--- src/rtl/dcm_seq_pkg.sv ---
// -----------------------------------------------------------------------------
// dcm_seq_pkg
// Shared definitions for the DCM lock sequencer:
//   - state_t     : FSM state encoding (also driven out on STATE for debug)
//   - STAT_*      : bit indices inside the DCM STATUS buses
//   - max2        : helper used to size the shared cycle counter
// -----------------------------------------------------------------------------
package dcm_seq_pkg;

  typedef enum logic [2:0] {
    S_RST1   = 3'd0,
    S_WAIT1  = 3'd1,
    S_RST2   = 3'd2,
    S_WAIT2  = 3'd3,
    S_RUN    = 3'd4,
    S_FAILED = 3'd5
  } state_t;

  localparam int STAT_CLKIN_STOP = 1;  // DCM1 STATUS: CLKIN stopped
  localparam int STAT_CLKFX_STOP = 2;  // DCM2 STATUS: CLKFX stopped

  function automatic int max2(input int a, input int b);
    return (a > b) ? a : b;
  endfunction

endpackage

--- src/rtl/sync_2ff.sv ---
// -----------------------------------------------------------------------------
// sync_2ff
// Parameterised-width two-flop synchronizer. Each bit is synchronized
// independently; no multi-bit coherency is implied.
// Ports:
//   clk : destination clock
//   d   : asynchronous inputs [W-1:0]
//   q   : synchronized outputs [W-1:0], two clk edges behind d
// -----------------------------------------------------------------------------
module sync_2ff #(
  parameter int W = 1
) (
  input  logic         clk,
  input  logic [W-1:0] d,
  output logic [W-1:0] q
);

  logic [W-1:0] meta;

  always_ff @(posedge clk) begin
    meta <= d;
    q    <= meta;
  end

endmodule

--- src/rtl/dcm_lock_sequencer.sv ---
// -----------------------------------------------------------------------------
// dcm_lock_sequencer
// Brings up the cascaded DCM pair of the MIO clock generator (DCM1 then DCM2),
// monitors lock / clock-stopped status, restarts the affected stage on loss
// and flags permanent failure once the retry budget is exhausted.
// Ports (all on BUS_CLK rising edge):
//   BUS_CLK, BUS_RST    : clock, synchronous active-high reset
//   USER_RST            : 1-cycle pulse, full restart from DCM1, clears FAIL/RETRY_CNT
//   DCM1_LOCKED/STATUS  : DCM1 status (async), STATUS bit1 = CLKIN stopped
//   DCM2_LOCKED/STATUS  : DCM2 status (async), STATUS bit2 = CLKFX stopped
//   DCM1_RST, DCM2_RST  : DCM reset drives
//   CLK_READY           : both stages locked and stable
//   FAIL                : sticky, retries exhausted
//   STATE               : current state encoding (debug)
//   RETRY_CNT           : failed attempts since last RUN entry
//   LOSS_CNT            : lock losses seen in RUN, saturating, cleared by BUS_RST only
// -----------------------------------------------------------------------------
module dcm_lock_sequencer
  import dcm_seq_pkg::*;
#(
  parameter int RST_CYCLES    = 8,
  parameter int STABLE_CYCLES = 16,
  parameter int LOCK_TIMEOUT  = 65535,
  parameter int MAX_RETRY     = 3
) (
  input  logic                             BUS_CLK,
  input  logic                             BUS_RST,
  input  logic                             USER_RST,
  input  logic                             DCM1_LOCKED,
  input  logic [7:0]                       DCM1_STATUS,
  input  logic                             DCM2_LOCKED,
  input  logic [7:0]                       DCM2_STATUS,
  output logic                             DCM1_RST,
  output logic                             DCM2_RST,
  output logic                             CLK_READY,
  output logic                             FAIL,
  output logic [2:0]                       STATE,
  output logic [$clog2(MAX_RETRY+1)-1:0]   RETRY_CNT,
  output logic [7:0]                       LOSS_CNT
);

  localparam int RW = $clog2(MAX_RETRY + 1);
  localparam int CW = $clog2(max2(RST_CYCLES, STABLE_CYCLES) + 1);
  localparam int TW = $clog2(LOCK_TIMEOUT + 1);

  localparam logic [CW-1:0] RST_LAST  = CW'(RST_CYCLES - 1);
  localparam logic [CW-1:0] STB_LAST  = CW'(STABLE_CYCLES - 1);
  localparam logic [TW-1:0] TMO_LAST  = TW'(LOCK_TIMEOUT - 1);
  localparam logic [RW:0]   RETRY_LIM = (RW+1)'(MAX_RETRY);

  // Status bits other than the two stop flags are intentionally ignored.
  logic unused_status;
  assign unused_status = ^{DCM1_STATUS, DCM2_STATUS};

  // Synchronizer stage: {stop2, lock2, stop1, lock1}
  logic [3:0] async_in;
  logic [3:0] synced;

  assign async_in = {DCM2_STATUS[STAT_CLKFX_STOP], DCM2_LOCKED,
                     DCM1_STATUS[STAT_CLKIN_STOP], DCM1_LOCKED};

  sync_2ff #(.W(4)) u_sync (
    .clk (BUS_CLK),
    .d   (async_in),
    .q   (synced)
  );

  logic lock1, stop1, lock2, stop2;
  logic fault1, fault2;

  assign lock1  = synced[0];
  assign stop1  = synced[1];
  assign lock2  = synced[2];
  assign stop2  = synced[3];
  assign fault1 = ~lock1 | stop1;
  assign fault2 = ~lock2 | stop2;

  // FSM state and shared counters
  state_t        state, nxt;
  logic [CW-1:0] cnt;        // reset length in RSTx, stability run in WAITx
  logic [TW-1:0] tmo;        // cycles spent in the current WAITx
  logic          retry_ev;
  logic          loss_ev;
  logic [RW:0]   retry_sum;  // one bit wider so MAX_RETRY+1 is representable

  assign STATE = state;

  always_comb begin
    nxt       = state;
    retry_ev  = 1'b0;
    loss_ev   = 1'b0;
    retry_sum = {1'b0, RETRY_CNT} + (RW+1)'(1);

    unique case (state)
      S_RST1: begin
        if (cnt == RST_LAST) nxt = S_WAIT1;
      end
      S_WAIT1: begin
        if (tmo == TMO_LAST)               retry_ev = 1'b1;
        else if (lock1 && cnt == STB_LAST) nxt = S_RST2;
      end
      S_RST2: begin
        if (cnt == RST_LAST) nxt = S_WAIT2;
      end
      S_WAIT2: begin
        // Losing DCM1 while waiting on DCM2 restarts the chain without
        // charging a retry.
        if (fault1)                        nxt = S_RST1;
        else if (tmo == TMO_LAST)          retry_ev = 1'b1;
        else if (lock2 && cnt == STB_LAST) nxt = S_RUN;
      end
      S_RUN: begin
        if (fault1) begin
          nxt     = S_RST1;
          loss_ev = 1'b1;
        end else if (fault2) begin
          nxt     = S_RST2;
          loss_ev = 1'b1;
        end
      end
      S_FAILED: nxt = S_FAILED;
      default:  nxt = S_RST1;
    endcase

    if (retry_ev)
      nxt = (retry_sum > RETRY_LIM) ? S_FAILED
          : ((state == S_WAIT1) ? S_RST1 : S_RST2);

    if (USER_RST) nxt = S_RST1;
  end

  // Registered outputs are decoded from the next state so they change on
  // the same edge as the state register; CLK_READY cannot lag a RUN exit.
  always_ff @(posedge BUS_CLK) begin
    if (BUS_RST) begin
      state     <= S_RST1;
      cnt       <= '0;
      tmo       <= '0;
      RETRY_CNT <= '0;
      LOSS_CNT  <= '0;
      DCM1_RST  <= 1'b1;
      DCM2_RST  <= 1'b1;
      CLK_READY <= 1'b0;
      FAIL      <= 1'b0;
    end else begin
      state     <= nxt;
      DCM1_RST  <= (nxt == S_RST1) || (nxt == S_FAILED);
      DCM2_RST  <= (nxt != S_WAIT2) && (nxt != S_RUN);
      CLK_READY <= (nxt == S_RUN);
      FAIL      <= (nxt == S_FAILED);

      if (USER_RST || nxt != state) begin
        cnt <= '0;
        tmo <= '0;
      end else begin
        unique case (state)
          S_RST1, S_RST2: cnt <= cnt + CW'(1);
          S_WAIT1:        cnt <= lock1 ? cnt + CW'(1) : '0;
          S_WAIT2:        cnt <= lock2 ? cnt + CW'(1) : '0;
          default:        cnt <= cnt;
        endcase
        if ((state == S_WAIT1 || state == S_WAIT2) && tmo != '1)
          tmo <= tmo + TW'(1);
      end

      // The attempt that exhausts the budget leaves RETRY_CNT at MAX_RETRY;
      // FAIL carries the information from then on.
      if (USER_RST)
        RETRY_CNT <= '0;
      else if (nxt == S_RUN && state != S_RUN)
        RETRY_CNT <= '0;
      else if (retry_ev && retry_sum <= RETRY_LIM)
        RETRY_CNT <= retry_sum[RW-1:0];

      if (loss_ev && !USER_RST && LOSS_CNT != 8'hFF)
        LOSS_CNT <= LOSS_CNT + 8'd1;
    end
  end

endmodule

--- config.mk ---
export PLATFORM = ihp-sg13g2
export DESIGN_NAME = dcm_lock_sequencer
export DESIGN_NICKNAME = d
export VERILOG_FILES = /design/src/rtl/dcm_seq_pkg.sv /design/src/rtl/sync_2ff.sv /design/src/rtl/dcm_lock_sequencer.sv
export SDC_FILE = /design/constraint.sdc
export NUM_CORES = 1
export LEC_CHECK = 0
export ABC_AREA = 1
export BUFFER_PORTS_ARGS = -buffer_cell sg13g2_buf_2
export CAP_MARGIN = 20
export CORE_MARGIN = 20
export CORE_UTILIZATION = 37
export DETAILED_ROUTE_END_ITERATION = 10
export GPL_TIMING_DRIVEN = 0
export PLACE_DENSITY = 0.63
export RECOVER_POWER = 50
export SYNTH_ARGS = -nofsm -noshare
export SYNTH_HDL_FRONTEND = slang
export SYNTH_SLANG_ARGS = --single-unit
--- constraint.sdc ---
create_clock -name BUS_CLK -period 3 [get_ports BUS_CLK]
set_input_delay 0.45 -clock BUS_CLK [delete_from_list [all_inputs] [get_ports BUS_CLK]]
set_output_delay 0.45 -clock BUS_CLK [all_outputs]
set_load 0.02 [all_outputs]
# == Yosys cells after proc, flatten, opt, wreduce, memory -nomap -nowiden ==
# Index checks and enable logic that the tools add are counted.
# classes
addsub,4
magnitude_cmp,2
eq_ne,16
n_mux,23
bitwise,4
n_reduce_logical,18
# ops
operator,count
3-bit two-way mux,12
3-bit case mux with 6 select lines,1
16-bit by 1-bit adder with 16-bit output (second input constant),1
16-bit == test (second input constant),1
16-bit inequality test (second input constant),1
5-bit case mux with 3 select lines,1
3-bit == test (second input constant),4
5-bit two-way mux,2
8-bit by 1-bit adder with 8-bit output (second input constant),1
1-bit logical AND,8
8-bit inequality test (second input constant),1
3-bit by 2-bit == test with 1-bit output (second input constant),2
3-bit logical NOT,2
3-bit inequality test (second input constant),2
5-bit by 1-bit adder with 5-bit output (second input constant),1
5-bit by 3-bit == test with 1-bit output (second input constant),1
5-bit by 4-bit == test with 1-bit output (second input constant),1
1-bit two-way mux,5
2-bit OR reduction,2
2-bit by 1-bit adder with 3-bit output (second input constant),1
3-bit by 1-bit == test with 1-bit output (second input constant),1
3-bit by 2-bit > comparator with 1-bit output (second input constant),1
3-bit by 2-bit less-or-equal comparator with 1-bit output (second input constant),1
1-bit logical OR,3
9 further kinds,11
# totals
register_bits,46
output_inout_bits,17
wordCells,78

# == Logic depth before layout (Yosys ltp) ==
# Gate-level depths: netlist (run 1).
# logic_depth
word_depth,11
depth_mapped,14

# == Cells and area by module ==
# Synthesis (run 1) repeated with hierarchy kept, for this count alone.
# hier_totals
hier_cells,273
hier_area_um2,4387.1
# by_module_without_submodules
mod,instances,cells_per_inst,area_each_um2
dcm_lock_sequencer,1,264,3988.0
sync_2ff,1,9,399.2

# == Worst setup path before layout (run 1) ==
# No wires, ideal clock.
# synth_path
kind,register -> register
from,register state[2] (netlist: STATE[2])
to,register tmo[3]
setup_ps,119
arrival_time_ps,1229
t_required_ps,2881
setup_slack_ps,1652
stages_incl_launch_ff,13
n_path_buf,1
path_cell_list,dfrbpq_1 > inv_2 > nand2_2 > a21oi_1 > nor2b_2 > inv_2 > nor2_2 > nor2_1 > nand2_1 > nand2_1 > nand3_1 > buf_8 > nor2_2
# synth_via
elab_chain_cells,9
word_cells_on_any_way,26
cone_classes,eq/ne: 6; mux: 15; reduce/logical: 5
# synth_lines
item,line,text
start: declaration,dcm_lock_sequencer.sv:79,"state_t state, nxt;"
start signal: assignment,dcm_lock_sequencer.sv:146,state <= nxt;
3-bit two-way mux,dcm_lock_sequencer.sv:110,else if (lock2 && cnt == STB_LAST) nxt = S_RUN;
3-bit two-way mux,dcm_lock_sequencer.sv:109,else if (tmo == TMO_LAST) retry_ev = 1'b1;
3-bit two-way mux,dcm_lock_sequencer.sv:108,if (fault1) nxt = S_RST1;
3-bit case mux with 6 select lines,dcm_lock_sequencer.sv:94,unique case (state)
3-bit two-way mux,dcm_lock_sequencer.sv:125,if (retry_ev)
3-bit two-way mux,dcm_lock_sequencer.sv:129,if (USER_RST) nxt = S_RST1;
3-bit inequality test,dcm_lock_sequencer.sv:152,if (USER_RST || nxt != state) begin
1-bit logical OR,dcm_lock_sequencer.sv:152,
2-bit OR reduction (no line),n/a,
end signal: assignment,dcm_lock_sequencer.sv:163,tmo <= tmo + TW'(1);
end: declaration,dcm_lock_sequencer.sv:81,logic [TW-1:0] tmo;
# Several ways; a longest one is shown, not always the timed one.
# A chain may end at the register's enable or synchronous reset.

# == Final worst setup path (run 1) ==
# layout_path
from,register state[2] (netlist: STATE[2])
to,register tmo[5]
# The elaborated chain is that of the path after synthesis.

==> metrics.cfg, run 1 <==
[timing]
slew_viol_final = 0
final_hold_viol_count = 0
setup_viol = 0
relSlewSlack_pct = 88.6
fin_tns_setup_ns = 0
finalCriticalPeriod_ns = 1.99
rsz0062_at_grt = no
worst_pin_slew_ns = 0.287
period_share_pct = 66.3
fmax_mhz = 503
setup_ws_ns = 1.01
fin_worst_skew_ns = 0.00385
drv_fanout = 0

[global_route]
grt_pass1_vias = 1804
antenna_found_initial = 0
grt_first_pass_wirelength_um = 10100
grt_max_degree = 9
grt_usage_pct = 4.15
grt_remaining_overflow = 0

[power]
p_leak_nw = 381
peakVddDrop_mv = 1.23
p_per_area_mw_per_mm2 = 221

[synth]
synth_area_leaders = dfrbpq_1 53%, nand2_1 6.1%, nor2_2 5.9%, inv_1 5.0%, nor2_1 4.8%
yosysTopAreaCellShare_pct = 52.8
synth_top_area_cell = dfrbpq_1
syn-cell-area_mm2 = 0.00427
syn_avg_cell_area_um2 = 15.5
synth-seq-cells = 46
synth_flop_cell = dfrbpq_1
synth_cells = 276
synthDistinctLibCells = 24
yosysWarnings = 1
yosysSeqAreaShare_pct = 52.8

[route]
drtIter0Drc = 75
wl_metal3_um = 2650
routed_wl_um = 6130
num_vias = 1742
via_per_inst = 4.84
wl_metal2_um = 3450
ant_nets = 0
drc = 0
wl_metal4_um = 27
detail_route.first_pass.iterations = 4
post_drt_wl_per_cell_um = 17.0

[setup_path]
crit_chain = buf_1, inv_1, nand2_1, a21oi_1, nor2b_1, inv_2, nor2_2, nor2_1, nand3_1, nand3_1, buf_8, buf_1, nor2_2
ff2ff_setup_slack_ns = 1.01
cp.arrival_ns = 2.09
r2r_cells = 13
criticalPathCategory = reg -> reg
slowest_stage = nor2b_1
crit_end = tmo[5]$_SDFFE_PP0P_
reg2reg_to = tmo[5]$_SDFFE_PP0P_
r2r-start = STATE[2]$_SDFF_PP0_
cp-startpoint = STATE[2]$_SDFF_PP0_
cp-end-kind = flop
crit_fanout = 8
critPathMaxStageDelay_ns = 0.24
crit_required_ns = 3.10
critPathLaunchType = flop

[placed_design]
port-buffer-count = 23
gp_congestion = 0.489
pre_cts_ws_ns = 1.17
dp_hpwl_um = 4880

[clock_tree]
clkTransAtPathRegs_ns = 0.04
cts_tree = done
postCtsSetupRepairBufs = 0
clk-insertion-delay-late_ns = 0.23
cts_buffers = 9
cts_buffer_depth = 2
h-tree-depth = 3
hold_buffers = 0
cts.sinks = 46
cts_root_buf = buf_4
postCtsResizedCells = 0

[min_path]
min_path_type = reg -> reg
hp-start = u_sync.meta[1]$_DFF_P_

[final_layout]
drive_above_1_share_pct = 14.7
antenna_cells = 0
fillers = 705
synthToLayoutAreaGrowth_pct = 15.8
fin_nets = 381

[die]
io_pins = 38
taps = 0
coreArea_mm2 = 0.0109
die_h_um = 147
die_w_um = 147
rows = 27
start_util_pct = 39.1
die_area_mm2 = 0.0217

[outcome]
status = completed

[job]
max-cap-violations = 0

routing by layer:
metal	vias up	track usage [%]	share of wire [%]
Metal3	6	6.58	43
Metal4	0	0	0.44
Metal1	1020	-	-
Metal2	716	10.5	56
Metal5	-	0	0
metrics by stage:
stage / area (µm²) / instances / total power [mW] / util, % / hold slack, ns
2_1_floorplan: 4600 / 321 / 0.855 / - / 0.184
3_3_place_gp: 4800 / 344 / 0.862 / 44.0 / 0.185
3_5_place_dp: 4840 / 349 / 0.863 / 44.3 / 0.185
4_1_cts: 4980 / 360 / 1.11 / 45.6 / 0.195
5_1_grt: 4940 / 360 / 1.13 / 45.2 / 0.198
6_report: 4940 / 360 / 1.09 / 45.2 / 0.195
layout make-up:
class	instances	area (µm²)	share of cell area [%]
sequential	46	2250	45.6
multi-input combinational	185	1720	34.8
tie	46	334	6.75
inverter	42	232	4.70
timing repair buffer	28	214	4.33
clock buffer	9	131	2.64
buffer	2	47.2	0.954
clock inverter	2	10.9	0.220
logic make-up after synthesis:
group | Yosys count | share of synthesized area [%]
AOI/OAI and AO/OA | 25 | 5.61
xor gates and xnor gates | 12 | 4.08
buffers and inverters | 44 | 6.59
DFF | 46 | 52.8
other | 1 | 0.170
and+or+nand+nor | 148 | 30.8
state kept, by name, summed over array words and instances (netlist names):
register,count
DCM2_RST,1
DCM1_RST,1
u_sync.meta,4
FAIL,1
STATE,3
u_sync.q,4
RETRY_CNT,2
cnt,5
LOSS_CNT,8
CLK_READY,1
tmo,16
report_power, final:
part / switching [mW] / internal [mW]
clock: 0.129 / 0.112
sequential: 0.00162 / 0.826
combinational: 0.0165 / 0.00838
total: 0.147 / 0.947
worst max-delay path, delay by kind of cell (launching register included):
kind	cells	cell delay, ns
and+or+nand+nor	7	0.90
buffers and inverters	5	0.68
DFF	1	0.18
AOI/OAI and AO/OA	1	0.10
synth_stat cells (all sizes together), types with 2 or more instances:
cell type / n
nor2b: 16
nor2: 51
a21oi: 13
xor2: 6
buf: 2
nand3: 16
xnor2: 6
o21ai: 7
nand2b: 3
nand2: 44
nand4: 3
nor3: 12
dfrbpq: 46
a21o: 2
a22oi: 3
inv: 42
how the worst min path moves through the flow:
stage                          endpoint  cells past startpoint
global placement    u_sync.q[3]$_DFF_P_                      0
global route        u_sync.q[2]$_DFF_P_                      0
detailed placement  u_sync.q[3]$_DFF_P_                      0
floorplan           u_sync.q[0]$_DFF_P_                      0
CTS                 u_sync.q[1]$_DFF_P_                      0
finish              u_sync.q[1]$_DFF_P_                      0
placed cells by master, fill, tap and decap left out:
cell type and n:
nor2b_2 4, nand2_2 7, nand4_1 3, dfrbpq_1 46, xnor2_1 6, buf_2 6
nor2b_1 12, tiehi 46, a22oi_1 3, buf_8 2, nand2_1 37, o21ai_1 7
xor2_1 6, and2_1 1, and3_1 1, buf_4 9, nor3_1 12, a21o_1 2
nor2_1 28, buf_1 22, nor2_2 23, inv_1 42, nand3b_1 1, nand3_1 16
inv_2 2, nand2b_1 3, a21oi_1 13
(Power assumes the default switching activity.)
==> run 2, diff against run 1 <==
==> constraint.sdc (replaced) <==
create_clock -name BUS_CLK -period 1.92 [get_ports BUS_CLK]
set_input_delay 0.288 -clock BUS_CLK [delete_from_list [all_inputs] [get_ports BUS_CLK]]
set_output_delay 0.288 -clock BUS_CLK [all_outputs]
set_load 0.02 [all_outputs]
==> run 2 against run 1 <==
  * Sequential cell count stayed put
  * Clock power is 56% higher
  * Largest cell class unchanged
  * Sequential share of layout area is 0.22 points lower
  * Fmax is 13% higher
  * Utilization is 0.22 points higher
  * Wire length is 0.21% higher
  * Register-to-register slack worse by 0.86 ns
  * Count of clock-buffer cells in the layout stayed put
  * Global-route usage stayed put
  * Die area stayed put
  * Total power is 56% higher
==> metrics.cfg, run 2 (synthesis gave the netlist of run 1 again) <==
[outcome]
status = completed  ; unchanged

[power]
peakVddDrop_mv = 1.90  ; was 1.23 mV
p_per_area_mw_per_mm2 = 344  ; was 221 mW/mm²
p_leak_nw = 379  ; was 381 nW

[final_layout]
antenna_cells = 0  ; unchanged
design_area_mm2 = 0.00497  ; was 0.00494 mm²
fillers = 704  ; was 705
regMostFlops = tmo  ; unchanged
drive_above_1_share_pct = 15.8  ; was 14.7%
multi_input_area_mm2 = 0.00173  ; was 0.00172 mm²
largest_reg_flops = 16  ; unchanged
final_cell_mix = 46 x dfrbpq_1, 46 x tiehi, 41 x inv_1  ; was 46 x dfrbpq_1, 46 x tiehi, 42 x inv_1
reg_top3 = tmo (16), LOSS_CNT (8), cnt (5)  ; unchanged
synthToLayoutAreaGrowth_pct = 16.3  ; was 15.8%
seqCellArea_mm2 = 0.00225  ; unchanged
fin_nets = 382  ; was 381
final_cells = 361  ; was 360

[setup_path]
reg2reg_to = tmo[5]$_SDFFE_PP0P_  ; unchanged
cp.arrival_ns = 1.87  ; was 2.09 ns
r2r-start = STATE[2]$_SDFF_PP0_  ; unchanged
crit_fanout = 8  ; unchanged
crit_chain = buf_1, inv_2, nand2_2, a21oi_1, nor2b_2, inv_2, nor2_2, nor2_1, nand2_1, nand2_1, nand3_1, buf_4, buf_8, buf_1, nor2_2  ; was buf_1, inv_1, nand2_1, a21oi_1, nor2b_1, inv_2, nor2_2, nor2_1, nand3_1, nand3_1, buf_8, buf_1, nor2_2
cp-end-kind = flop  ; unchanged
r2r_cells = 15  ; was 13
criticalPathCategory = reg -> reg  ; unchanged
cp_top_family = buffers and inverters  ; was simple AND/OR/NAND/NOR gates
ff2ff_setup_slack_ns = 0.16  ; was 1.01 ns
crit_buf_inv = 6  ; was 5
critPathMaxStageDelay_ns = 0.25  ; was 0.24 ns
slowest_stage = buf_1  ; was nor2b_1
crit_required_ns = 2.03  ; was 3.10 ns
critPathLaunchType = flop  ; unchanged

[global_route]
grt_usage_pct = 4.15  ; unchanged
grt_first_pass_wirelength_um = 10100  ; unchanged
grt_remaining_overflow = 0  ; unchanged
grt_pass1_vias = 1804  ; unchanged
grt_max_degree = 9  ; unchanged
antenna_found_initial = 0  ; unchanged

[die]
die_w_um = 147  ; unchanged
die_area_mm2 = 0.0217  ; unchanged
io_pins = 38  ; unchanged
taps = 0  ; unchanged
die_h_um = 147  ; unchanged
coreArea_mm2 = 0.0109  ; unchanged
rows = 27  ; unchanged
start_util_pct = 39.1  ; unchanged

[route]
post_drt_wl_per_cell_um = 17.0  ; about the same
ant_nets = 0  ; unchanged
detail_route.first_pass.iterations = 4  ; unchanged
num_vias = 1741  ; was 1742
routed_wl_um = 6140  ; was 6130 µm
via_per_inst = 4.82  ; was 4.84
drtIter0Drc = 72  ; was 75
drc = 0  ; unchanged

[clock_tree]
cts.sinks = 46  ; unchanged
cts_buffer_depth = 2  ; unchanged
postCtsResizedCells = 0  ; unchanged
postCtsSetupRepairBufs = 0  ; unchanged
clkTransAtPathRegs_ns = 0.04  ; about the same
cts_tree = done  ; unchanged
cts_buffers = 9  ; unchanged
cts_root_buf = buf_4  ; unchanged
hold_buffers = 0  ; unchanged
clk-insertion-delay-late_ns = 0.23  ; about the same
h-tree-depth = 3  ; unchanged

[timing]
setup_viol = 0  ; unchanged
slew_viol_final = 0  ; unchanged
fin_tns_setup_ns = 0  ; unchanged
fin_worst_skew_ns = 0.00465  ; was 0.00385 ns
final_hold_viol_count = 0  ; unchanged
relSlewSlack_pct = 88.6  ; about the same
drv_fanout = 0  ; unchanged
period_share_pct = 91.9  ; was 66.3%
fmax_mhz = 567  ; was 503 MHz
finalCriticalPeriod_ns = 1.76  ; was 1.99 ns
rsz0062_at_grt = no  ; unchanged
worst_pin_slew_ns = 0.287  ; about the same

[min_path]
min_path_type = in -> reg  ; was reg -> reg
min_path_cells = 1  ; was 0
hp-start = DCM2_STATUS[2]  ; was u_sync.meta[1]$_DFF_P_
min_to = u_sync.meta[3]$_DFF_P_  ; was u_sync.q[1]$_DFF_P_

[job]
max-cap-violations = 0  ; unchanged

[placed_design]
dpl_cell_area_mm2 = 0.00484  ; unchanged
port-buffer-count = 23  ; unchanged
dp_hpwl_um = 4880  ; unchanged
gp_congestion = 0.489  ; unchanged
placedCellCount = 349  ; unchanged

-- run 2: cell count changes in the layout (fill, tap and decap cells not counted), sizes merged --
cell  previous run  this run
buf             39        40
-- run 2: report_power, final --
part           internal (mW)  switching (mW)
Combinational         0.0140          0.0262
Sequential              1.29         0.00255
Clock                  0.175           0.201
-- run 2: cell type report --
type,instances,area share (%)
tie cells,46,6.72
multi-input cells,185,34.8
plain buffers,2,0.950
repair buffers,29,4.60
clock inverters,2,0.219
inverters,42,4.71
clock buffers,9,2.63
flip-flops and latches,46,45.4
-- run 2: per-stage QoR --
| stage | setup slack, ns | hold slack, ns | utilization [%] | total power, mW |
|---|---|---|---|---|
| 5_1_grt | 0.000545 | 0.113 | 45.5 | 1.77 |
| 6_report | 0.156 | 0.143 | 45.5 | 1.71 |
| 4_1_cts | 0.0605 | 0.128 | 45.6 | 1.73 |
| 2_1_floorplan | 0.572 | 0.184 | - | 1.34 |
| 3_3_place_gp | 0.400 | 0.185 | 44.0 | 1.35 |
| 3_5_place_dp | 0.0929 | 0.185 | 44.3 | 1.35 |
-- run 2: worst max path at each step --
stage | slack [ns] | cells past startpoint | startpoint | endpoint
after CTS | 0.06 | 14 | STATE[2]$_SDFF_PP0_ | tmo[5]$_SDFFE_PP0P_
after detailed placement | 0.09 | 14 | STATE[2]$_SDFF_PP0_ | tmo[5]$_SDFFE_PP0P_
after floorplan | 0.57 | 12 | STATE[2]$_SDFF_PP0_ | tmo[3]$_SDFFE_PP0P_
final | 0.16 | 15 | STATE[2]$_SDFF_PP0_ | tmo[5]$_SDFFE_PP0P_
after global routing | 0.0005 | 15 | STATE[2]$_SDFF_PP0_ | tmo[5]$_SDFFE_PP0P_
after global placement | 0.40 | 12 | STATE[2]$_SDFF_PP0_ | tmo[4]$_SDFFE_PP0P_
-- run 2: routing by layer --
layer	track usage, %	vias up	wire [µm]
Metal1	-	1021	-
Metal2	10.5	709	3450
Metal3	6.58	11	2640
Metal4	0	0	44
Metal5	0	-	0
